[src/rtl/req_uart_tx.sv]
// req_uart_tx: sends one fixed-byte UART frame for each rising edge of req.
// Rises that arrive while a frame is in flight are ignored and counted in drop_cnt.
module req_uart_tx #(
    parameter int unsigned CLK_DIV   = 16,
    parameter logic [7:0]  REQ_BYTE  = 8'hA5,
    parameter int unsigned PARITY    = 0,
    parameter int unsigned STOP_BITS = 1
) (
    input  logic       clk,
    input  logic       RST,
    input  logic       req,
    output logic       tx,
    output logic       tx_busy,
    output logic       tx_done,
    output logic [7:0] drop_cnt
);
    localparam int unsigned       BAUD_W    = $clog2(CLK_DIV);
    localparam logic [BAUD_W-1:0] BAUD_LAST = BAUD_W'(CLK_DIV - 1);
    localparam logic [BAUD_W-1:0] BAUD_PRE  = BAUD_W'(CLK_DIV - 2);
    localparam logic              STOP_LAST = 1'(STOP_BITS - 1);

    typedef enum logic [2:0] {
        ST_IDLE   = 3'd0,
        ST_START  = 3'd1,
        ST_DATA   = 3'd2,
        ST_PARITY = 3'd3,
        ST_STOP   = 3'd4
    } state_t;

    function automatic logic parity_bit(input logic [7:0] data, input int unsigned mode);
        logic p_s;
        p_s = ^data;
        return (mode == 32'd2) ? ~p_s : p_s;
    endfunction

    state_t            state_r;
    logic              req_d_r;
    logic [BAUD_W-1:0] baud_cnt_r;
    logic [2:0]        bit_idx_r;
    logic              stop_idx_r;
    logic [7:0]        shift_r;
    logic              tx_r;
    logic              busy_r;
    logic              done_r;
    logic [7:0]        drop_cnt_r;

    logic rise_s;
    logic baud_end_s;

    assign rise_s     = req & ~req_d_r;
    assign baud_end_s = (baud_cnt_r == BAUD_LAST);

    // Frame sequencer: bit timing, line level, busy and done flags
    always_ff @(posedge clk) begin
        if (RST) begin
            state_r    <= ST_IDLE;
            req_d_r    <= 1'b1;
            baud_cnt_r <= '0;
            bit_idx_r  <= 3'd0;
            stop_idx_r <= 1'b0;
            shift_r    <= 8'h00;
            tx_r       <= 1'b1;
            busy_r     <= 1'b0;
            done_r     <= 1'b0;
        end else begin
            req_d_r <= req;
            done_r  <= 1'b0;
            if (baud_end_s || (state_r == ST_IDLE)) begin
                baud_cnt_r <= '0;
            end else begin
                baud_cnt_r <= baud_cnt_r + BAUD_W'(1);
            end
            case (state_r)
                ST_IDLE: begin
                    tx_r   <= 1'b1;
                    busy_r <= 1'b0;
                    if (rise_s) begin
                        shift_r    <= REQ_BYTE;
                        bit_idx_r  <= 3'd0;
                        stop_idx_r <= 1'b0;
                        tx_r       <= 1'b0;
                        busy_r     <= 1'b1;
                        state_r    <= ST_START;
                    end
                end
                ST_START: begin
                    if (baud_end_s) begin
                        tx_r    <= shift_r[0];
                        state_r <= ST_DATA;
                    end
                end
                ST_DATA: begin
                    if (baud_end_s) begin
                        if (bit_idx_r == 3'd7) begin
                            if (PARITY != 32'd0) begin
                                tx_r    <= parity_bit(REQ_BYTE, PARITY);
                                state_r <= ST_PARITY;
                            end else begin
                                tx_r    <= 1'b1;
                                state_r <= ST_STOP;
                            end
                        end else begin
                            bit_idx_r <= bit_idx_r + 3'd1;
                            shift_r   <= {1'b0, shift_r[7:1]};
                            tx_r      <= shift_r[1];
                        end
                    end
                end
                ST_PARITY: begin
                    if (baud_end_s) begin
                        tx_r    <= 1'b1;
                        state_r <= ST_STOP;
                    end
                end
                ST_STOP: begin
                    // done is registered, so raise it one cycle ahead of the final stop cycle
                    if ((stop_idx_r == STOP_LAST) && (baud_cnt_r == BAUD_PRE)) begin
                        done_r <= 1'b1;
                    end
                    if (baud_end_s) begin
                        if (stop_idx_r == STOP_LAST) begin
                            busy_r  <= 1'b0;
                            state_r <= ST_IDLE;
                        end else begin
                            stop_idx_r <= 1'b1;
                        end
                    end
                end
                default: begin
                    tx_r    <= 1'b1;
                    busy_r  <= 1'b0;
                    state_r <= ST_IDLE;
                end
            endcase
        end
    end

    // Saturating count of request edges that land outside IDLE
    always_ff @(posedge clk) begin
        if (RST) begin
            drop_cnt_r <= 8'd0;
        end else if (rise_s && (state_r != ST_IDLE) && (drop_cnt_r != 8'hFF)) begin
            drop_cnt_r <= drop_cnt_r + 8'd1;
        end
    end

    assign tx       = tx_r;
    assign tx_busy  = busy_r;
    assign tx_done  = done_r;
    assign drop_cnt = drop_cnt_r;

endmodule
[config.mk]
export PLATFORM = ihp-sg13g2
export DESIGN_NAME = req_uart_tx
export DESIGN_NICKNAME = d
export VERILOG_FILES = /design/src/rtl/req_uart_tx.sv
export SDC_FILE = /design/constraint.sdc
export NUM_CORES = 1
export LEC_CHECK = 0
export ABC_CLOCK_PERIOD_IN_PS = 1400
export BUFFER_PORTS_ARGS = -buffer_cell sg13g2_buf_1
export CORE_MARGIN = 24
export CORE_UTILIZATION = 45
export CTS_CLUSTER_DIAMETER = 200
export DETAILED_ROUTE_END_ITERATION = 6
export SLEW_MARGIN = 20
export SYNTH_ARGS = -nofsm -noshare
export SYNTH_HDL_FRONTEND = slang
export SYNTH_SLANG_ARGS = --single-unit
[constraint.sdc]
create_clock -name clk -period 1.4 [get_ports clk]
set_input_delay 0.14 -clock clk [delete_from_list [all_inputs] [get_ports clk]]
set_output_delay 0.14 -clock clk [all_outputs]
set_load 0.02 [all_outputs]
# Yosys cells after proc, flatten, opt, wreduce, memory -nomap -nowiden
# Cells that the tools add are included.
[totals]
register_bits = 31
input_bits = 3
[classes]
addsub = 3
n_eq_ne = 16
n_mux = 31
n_bitwise = 5
n_reduce_logical = 16
[op_table]
columns = ["cell", "n"]
rows = [
  ["3-bit 2-to-1 mux", 10],
  ["8-bit 2-to-1 mux", 3],
  ["2-bit != test, second input constant", 8],
  ["8-bit case mux with 2 select lines", 1],
  ["3-bit case mux with 5 select lines", 1],
  ["1-bit 2-to-1 mux", 12],
  ["8-bit by 1-bit adder with 8-bit output, second input constant", 1],
  ["4-bit equality test, second input constant", 2],
  ["8-bit != test, second input constant", 1],
  ["4-bit AND reduction", 2],
  ["7-bit AND reduction", 1],
  ["3-bit by 2-bit equality test with 1-bit output, second input constant", 2],
  ["3-bit equality test, second input constant", 2],
  ["3-bit case mux with 2 select lines", 1],
  ["3-bit AND reduction", 2],
  ["1-bit case mux with 5 select lines", 1],
  ["4-bit by 1-bit adder with 4-bit output, second input constant", 1],
  ["1-bit inverter", 4],
  ["2-bit nonzero test", 2],
  ["2-bit OR reduction", 2],
  ["3-bit by 1-bit adder with 3-bit output, second input constant", 1],
  ["3-bit by 1-bit equality test with 1-bit output, second input constant", 1],
  ["1-bit logical AND", 3],
  ["3-bit zero test", 1],
  ["other kinds (6)", 6],
]

# Logic depth before layout (Yosys ltp)
# Gate-level depths: netlist of run 1.
[logic_depth]
word_depth = 4
ltp_mapped = 6
ltp_nobuf = 4

# Worst setup path after synthesis of run 1
# Ideal clock, no wire load.
[synth_path]
path_kind = "reg-to-reg"
from = "register baud_cnt_r[1]"
to = "register bit_idx_r[1]"
arrival_time_ps = 941
t_required_ps = 1261
setup_slack_ps = 320
stages_incl_launch_ff = 6
path_cell_list = "dfrbpq_1 nand4_1 buf_4 nor4_2 nand3b_1 a221oi_1"
[synth_between]
elab_chain_cells = 3
[synth_rtl]
columns = ["element", "line_no", "rtl"]
rows = [
  ["from (decl)", "38", "logic [BAUD_W-1:0] baud_cnt_r;"],
  ["from (signal assigned)", "71", "baud_cnt_r <= baud_cnt_r + BAUD_W'(1);"],
  ["4-bit equality test", "51", "assign baud_end_s = (baud_cnt_r == BAUD_LAST);"],
  ["2-bit != test (no source line)", "--", ""],
  ["4-bit AND reduction (no source line)", "--", ""],
  ["to (signal assigned)", "103", "bit_idx_r <= bit_idx_r + 3'd1;"],
  ["to (decl)", "39", "logic [2:0] bit_idx_r;"],
]
# Every way passes these cells.
# A chain may end at the register's enable or synchronous reset.

# Worst setup path in the final report of run 1
[layout_path]
from = "register baud_cnt_r[0]"
to = "register shift_r[6]"
[layout_between]
elab_chain_cells = 3
[layout_rtl]
columns = ["element", "line_no", "rtl"]
rows = [
  ["4-bit equality test", "51", ""],
  ["2-bit != test (no source line)", "--", ""],
  ["4-bit AND reduction (no source line)", "--", ""],
  ["to (signal assigned)", "104", "shift_r <= {1'b0, shift_r[7:1]};"],
  ["to (decl)", "41", "logic [7:0] shift_r;"],
]
# Every way passes these cells.

==> key figures, run 1 <==
Worst setup path
  – CP peak stage delay: 0.24 ns
  – Crit-path cells: nand4_1 > nor4_2 > buf_1 > nand2_1 > a21oi_1
  – Worst path buffer plus inverter count: 1
  – Worst setup path class: flip-flop to flip-flop
  – Crit-path leading delay family: simple AND/OR/NAND/NOR gates
  – Worst Path Arrival: 1.30 ns
  – Worst setup SP type: flip-flop
  – Crit-path max FO: 7
  – Crit. End Element: flip-flop
  – Required @ worst endpoint: 1.49 ns
  – Slowest CP cell: dfrbpq_1

Synth
  – Yosys cell types: 33
  – Largest area contributor in the netlist: dfrbpq_1
  – Seq cells post-synth: 30
  – Post-synthesis simple-gate area fraction: 0.2707
  – Syn avg cell area: 17.10 um2
  – Post-synthesis mux area share: 0.01410
  – Area share of the largest cell type after synthesis: 0.5440
  – Compound-cell area share of the yosys netlist: 0.1088
  – Synth Cell Area: 2702 um2
  – Largest family of logic cells by synthesized area: simple AND/OR/NAND/NOR gates
  – Syn. warnings: 1
  – Synth area leaders: dfrbpq_1 (54%), a21oi_1 (5.7%), nor3_1 (5.0%), nand3_1 (4.4%), nand2_1 (3.0%)
  – XOR/XNOR Fraction of Synth Area: 0.02149
  – Post-synthesis sequential area ratio: 0.5440
  – Syn Inst Count: 158

Floorplanning
  – N_taps: 0
  – Core box area: 5550 um2
  – Die height: 125.5 um
  – FP Rows: 19
  – Ports: 14
  – Starting Density: 0.4868
  – Chip width: 125.5 um
  – Die area: 15,750 um2

Layout
  – Layout Nets: 217
  – Share of post-route cells with drive strength above 1: 0.07009
  – Fill count: 326
  – Most frequent cells in the layout: dfrbpq_1 (30), tiehi (30), buf_1 (23)
  – P&R area growth vs syn: 16.99%
  – Ant diodes: 0

GRT
  – GRT overflow: 0
  – Initial antenna violation count: 0
  – Vias in the first global route: 1,250
  – Largest net degree at the start of global routing: 9
  – Total GRT Usage: 0.04347
  – First-pass GRT wire length: 7466 um

Worst hold path
  – Worst min-delay path class: primary input to flip-flop

Clock tree
  – Post-CTS sizing: 0
  – Clk slew on worst S/H paths: 0.04 ns
  – Setup bufs post-CTS: 0
  – Clk Latency, worst-skew pair: 0.22 ns
  – # H-tree levels: 3
  – TritonCTS clock tree: done
  – Sink Count: 30
  – Clock Tree Buf Depth: 2
  – Total CTS buffers: 9
  – CTS hold repair buffers: 0
  – Root Buffer: buf_4

Place
  – Final HPWL DP: 3332 um
  – Placer Congestion: 0.4835
  – I/O Buffers: 13

Run
  – Max-cap violations: 0

STA
  – Max-fanout violation count: 0
  – Setup Viol. Count Final: 0
  – Min cycle time layout: 1.214 ns
  – Post-Route Setup TNS: 0 ns
  – Max-slew violations: 0
  – Achievable frequency: 823.7 MHz
  – Crit share post-route: 0.8672
  – Slew HR: 0.8621
  – Hold WS: 0.1186 ns
  – RSZ-0062 raised after global routing: no
  – Worst slew pin tran: 0.3459 ns
  – Layout Skew: 0.003000 ns
  – Fin. Hold Viols: 0

Power and ir drop
  – Overall Power: 1710 uW
  – Leak Pwr: 0.1564 uW
  – PD cells: 541.0 nW/um2
  – Worst vdd rail ir drop: 6.419 mV

Route
  – DRT antenna net count: 0
  – Vias: 1,244
  – Routed len/inst: 20.48 um
  – Routed WL: 4382 um
  – Vias/cell: 5.813
  – Initial drt markers: 42
  – DRC errors left: 0
  – Initial DRT Pass Iterations: 4

Status
  – Status: completed
## kinds of logic after synthesis
kind of cell,Yosys count
AO/OA/AOI/OAI,29
XOR/XNOR,4
buffers and inverters,15
flip-flops,30
multiplexers,2
other,1
AND/OR/NAND/NOR,77
## power by group
part / switching (uW) / internal, uW / total, uW
combinational: 55.7 / 30.2 / 86.0
sequential: 11.4 / 1180 / 1190
clock: 195 / 238 / 434
## synthesized netlist by cell type, drive strengths merged
master	count
mux2	2
xnor2	2
or4	1
a221oi	2
nand2	11
nor2b	4
nand3	13
buf	7
and2	5
dfrbpq	30
or2	2
a22oi	1
nor4	3
a21o	5
a21oi	17
tiehi	1
and3	2
nor3	16
nor2	10
inv	8
xor2	2
o21ai	4
nand4	4
and4	3
nand2b	2
nand3b	1
## metal layers
layer / part of all wire / routed length, um / track usage
Metal3: 0.45 / 1969 / 0.06719
Metal5: 0 / 0 / 0
Metal2: 0.53 / 2311 / 0.1104
Metal4: 0.023 / 101 / 0.001471
## area by class of cell
type	instances	area, um2	area share
multi-input cells	112	1121	0.3548
inverters	8	43.55	0.01378
flip-flops and latches	30	1470	0.4650
repair buffers	23	166.9	0.05281
tie cells	30	217.7	0.06889
clock inverters	2	10.89	0.003444
clock buffers	9	130.6	0.04133
## flip-flops by register name, indices dropped and copies added, names as in the netlist
name,count
shift_r,8
req_d_r,1
baud_cnt_r,4
drop_cnt,8
tx_busy,1
bit_idx_r,3
tx_done,1
tx,1
state_r,3
## through the flow
step / util / setup slack, ns / cells / cell area, um2
floorplan: - / 0.3197 / 187 / 2912
global placement: 0.5440 / 0.2484 / 203 / 3019
detailed placement: 0.5440 / 0.2168 / 203 / 3019
CTS: 0.5695 / 0.1951 / 214 / 3161
global route: 0.5695 / 0.05170 / 214 / 3161
finish: 0.5695 / 0.1859 / 214 / 3161
## final timing paths
path                               startpoint          to  slack (ns)  cells past startpoint
worst max-delay path            baud_cnt_r[0]  shift_r[6]        0.19                      5
worst min-delay path                      RST     tx_busy        0.12                      2
worst min register to register     shift_r[4]  shift_r[3]        0.31                      2
worst max register to register  baud_cnt_r[0]  shift_r[6]        0.19                      5
No activity file was read; power rests on OpenSTA's default activity.
==> run 2, diff against run 1 <==
--- a/config.mk
+++ b/config.mk
@@ -11,6 +11,7 @@
 export CORE_UTILIZATION = 45
 export CTS_CLUSTER_DIAMETER = 200
 export DETAILED_ROUTE_END_ITERATION = 6
+export SETUP_SLACK_MARGIN = 0.3
 export SLEW_MARGIN = 20
 export SYNTH_ARGS = -nofsm -noshare
 export SYNTH_HDL_FRONTEND = slang
==> key figures, run 2 (same netlist as run 1, synthesis figures left out) <==
Worst setup path
  – RR Startpoint: baud_cnt_r[2]
  – Worst setup SP type: flip-flop
  – R2R Path End: shift_r[0]
  – Required @ worst endpoint: 1.48 ns (about the same)
  – Worst Path Arrival: 1.18 ns (-0.12 ns)
  – Crit-path max FO: 4 (-3)
  – R2r setup slk: 0.30 ns (+0.11 ns)
  – R2R depth: 7 (+2)
  – Crit. End Element: flip-flop
  – Worst setup path class: flip-flop to flip-flop

STA
  – Max-fanout violation count: 0 (unchanged)
  – Fin. Hold Viols: 0 (unchanged)
  – Min cycle time layout: 1.100 ns (-0.1140 ns)
  – Crit share post-route: 0.7858 (-0.08140)
  – Max-slew violations: 0 (unchanged)
  – Achievable frequency: 909.0 MHz (+10%)
  – Setup Viol. Count Final: 0 (unchanged)
  – Slew HR: 0.9030 (+0.04091)
  – Post-Route Setup TNS: 0 ns (unchanged)
  – RSZ-0062 raised after global routing: yes
  – Worst slew pin tran: 0.2433 ns (-0.1026 ns)
  – Layout Skew: 0.003172 ns (+0.0001722 ns)

Clock tree
  – Clk slew on worst S/H paths: 0.04 ns (about the same)
  – Total CTS buffers: 9 (unchanged)
  – CTS hold repair buffers: 0 (unchanged)
  – Root Buffer: buf_4
  – Sink Count: 30 (unchanged)
  – Clk Latency, worst-skew pair: 0.22 ns (about the same)
  – # H-tree levels: 3 (unchanged)
  – Clock Tree Buf Depth: 2 (unchanged)
  – TritonCTS clock tree: done

Power and ir drop
  – Internal power: 1455 uW (+0.51%)
  – Seq pwr share: 0.693 (-0.003)
  – Leak Pwr: 0.1480 uW (-5.4%)
  – Worst vdd rail ir drop: 3.102 mV (-52%)
  – Sw frac: 0.1550 (+0.001544)
  – Switch Pwr: 266.9 uW (+1.7%)
  – PD cells: 507.8 nW/um2 (-6.1%)
  – Clock power share: 0.251 (-0.003)
  – Logic pwr share: 0.056 (+0.006)
  – Overall Power: 1722 uW (+0.69%)

Place
  – Final HPWL DP: 3332 um (unchanged)
  – I/O Buffers: 13 (unchanged)
  – Placer Congestion: 0.4835 (unchanged)

Worst hold path
  – End of the worst hold path: tx_busy
  – Hold depth: 2 (unchanged)
  – Worst min-delay path class: primary input to flip-flop
  – HP Start: RST

GRT
  – GRT overflow: 0 (unchanged)
  – Initial antenna violation count: 0 (unchanged)
  – Largest net degree at the start of global routing: 9 (unchanged)
  – Total GRT Usage: 0.04386 (+0.0003853)
  – Vias in the first global route: 1,255 (+0.40%)
  – First-pass GRT wire length: 7531 um (+0.87%)

Floorplanning
  – Ports: 14 (unchanged)
  – FP Rows: 19 (unchanged)
  – N_taps: 0 (unchanged)
  – Die height: 125.5 um (unchanged)
  – Chip width: 125.5 um (unchanged)
  – Die area: 15,750 um2 (unchanged)
  – Core box area: 5550 um2 (unchanged)
  – Starting Density: 0.4868 (unchanged)

Route
  – Routed WL: 4622 um (+5.5%)
  – Routed len/inst: 20.27 um (-1.0%)
  – DRT antenna net count: 0 (unchanged)
  – Vias/cell: 5.675 (-2.4%)
  – Initial drt markers: 71 (+69%)
  – DRC errors left: 0 (unchanged)
  – Vias: 1,294 (+4.0%)
  – Initial DRT Pass Iterations: 4 (unchanged)

Status
  – Status: completed

Layout
  – Most frequent cells in the layout: buf_1 (32), tiehi (30), dfrbpq_1 (18)
  – Layout Nets: 231 (+6.5%)
  – Ant diodes: 0 (unchanged)
  – Share of post-route cells with drive strength above 1: 0.2018 (+0.1317)
  – P&R area growth vs syn: 25.52%
  – Commonest non-fill, non-tap cell in the layout: buf_1

Run
  – Max-cap violations: 0 (unchanged)
run 2: changes by cell type in the layout (fill, tap and decap cells not counted), moves of 3 or more:
cell      delta
a21oi_1      -3
a21oi_2      +3
buf_1        +9
buf_4        +4
dfrbpq_1    -12
dfrbpq_2    +12
nand2_1      -5
nand2_2      +5
run 2: repair_timing:
item	4_1_cts	5_1_grt
cloned	0	0
pin swaps	0	10
setup endpoints to repair	18	20
resized for setup	5	26
setup buffers	1	13
run 2: stage by stage:
step / setup WS (ns) / hold slack (ns) / instances / cell area, um2 / util
2_1_floorplan: 0.3197 / 0.2488 / 187 / 2912 / -
3_3_place_gp: 0.2484 / 0.2851 / 203 / 3019 / 0.5440
3_5_place_dp: 0.2168 / 0.2986 / 203 / 3019 / 0.5440
4_1_cts: 0.3014 / 0.1113 / 215 / 3193 / 0.5754
5_1_grt: 0.2329 / 0.1127 / 228 / 3391 / 0.6110
6_report: 0.2998 / 0.1259 / 228 / 3391 / 0.6110
run 2: power groups by stage:
stage	Clock (uW)	Combinational, uW	Sequential (uW)
after CTS	447	86.3	1190
after global placement	0	82.3	1200
final	432	97.3	1190
after detailed placement	0	84.5	1200
after global routing	488	110	1190
after floorplan	0	61.3	1200
run 2: how the worst max path moves through the flow:
stage | start | to | slack (ns) | cells after the start
3_5_place_dp | baud_cnt_r[0] | shift_r[1] | 0.22 | 5
2_1_floorplan | baud_cnt_r[1] | bit_idx_r[1] | 0.32 | 5
5_1_grt | baud_cnt_r[3] | shift_r[0] | 0.23 | 7
6_report | baud_cnt_r[2] | shift_r[0] | 0.30 | 7
3_3_place_gp | baud_cnt_r[0] | shift_r[7] | 0.25 | 5
4_1_cts | baud_cnt_r[0] | shift_r[1] | 0.30 | 6
run 2: final cells by class:
type	instances	area [um2]
clock buffer	9	130.6
clock inverter	2	10.89
fill	301	2159
inverter	8	45.36
multi-input combinational	112	1196
sequential	30	1491
tie	30	217.7
timing repair buffer	37	299.4
run 2: layer usage:
layer	GRT usage	vias to the layer above	routed length [um]
Metal4	0.001471	0	155
Metal2	0.1112	577	2463
Metal3	0.06787	29	2003
Metal5	0	-	0
Metal1	-	688	-
run 2: critical path, stage by stage, from the launching register on:
cell and delay (ns):
dfrbpq_2 0.20, nand4_1 0.13, buf_4 0.12, nor4_2 0.20
buf_1 0.12, buf_1 0.06, nor3_1 0.04, nor3_1 0.09
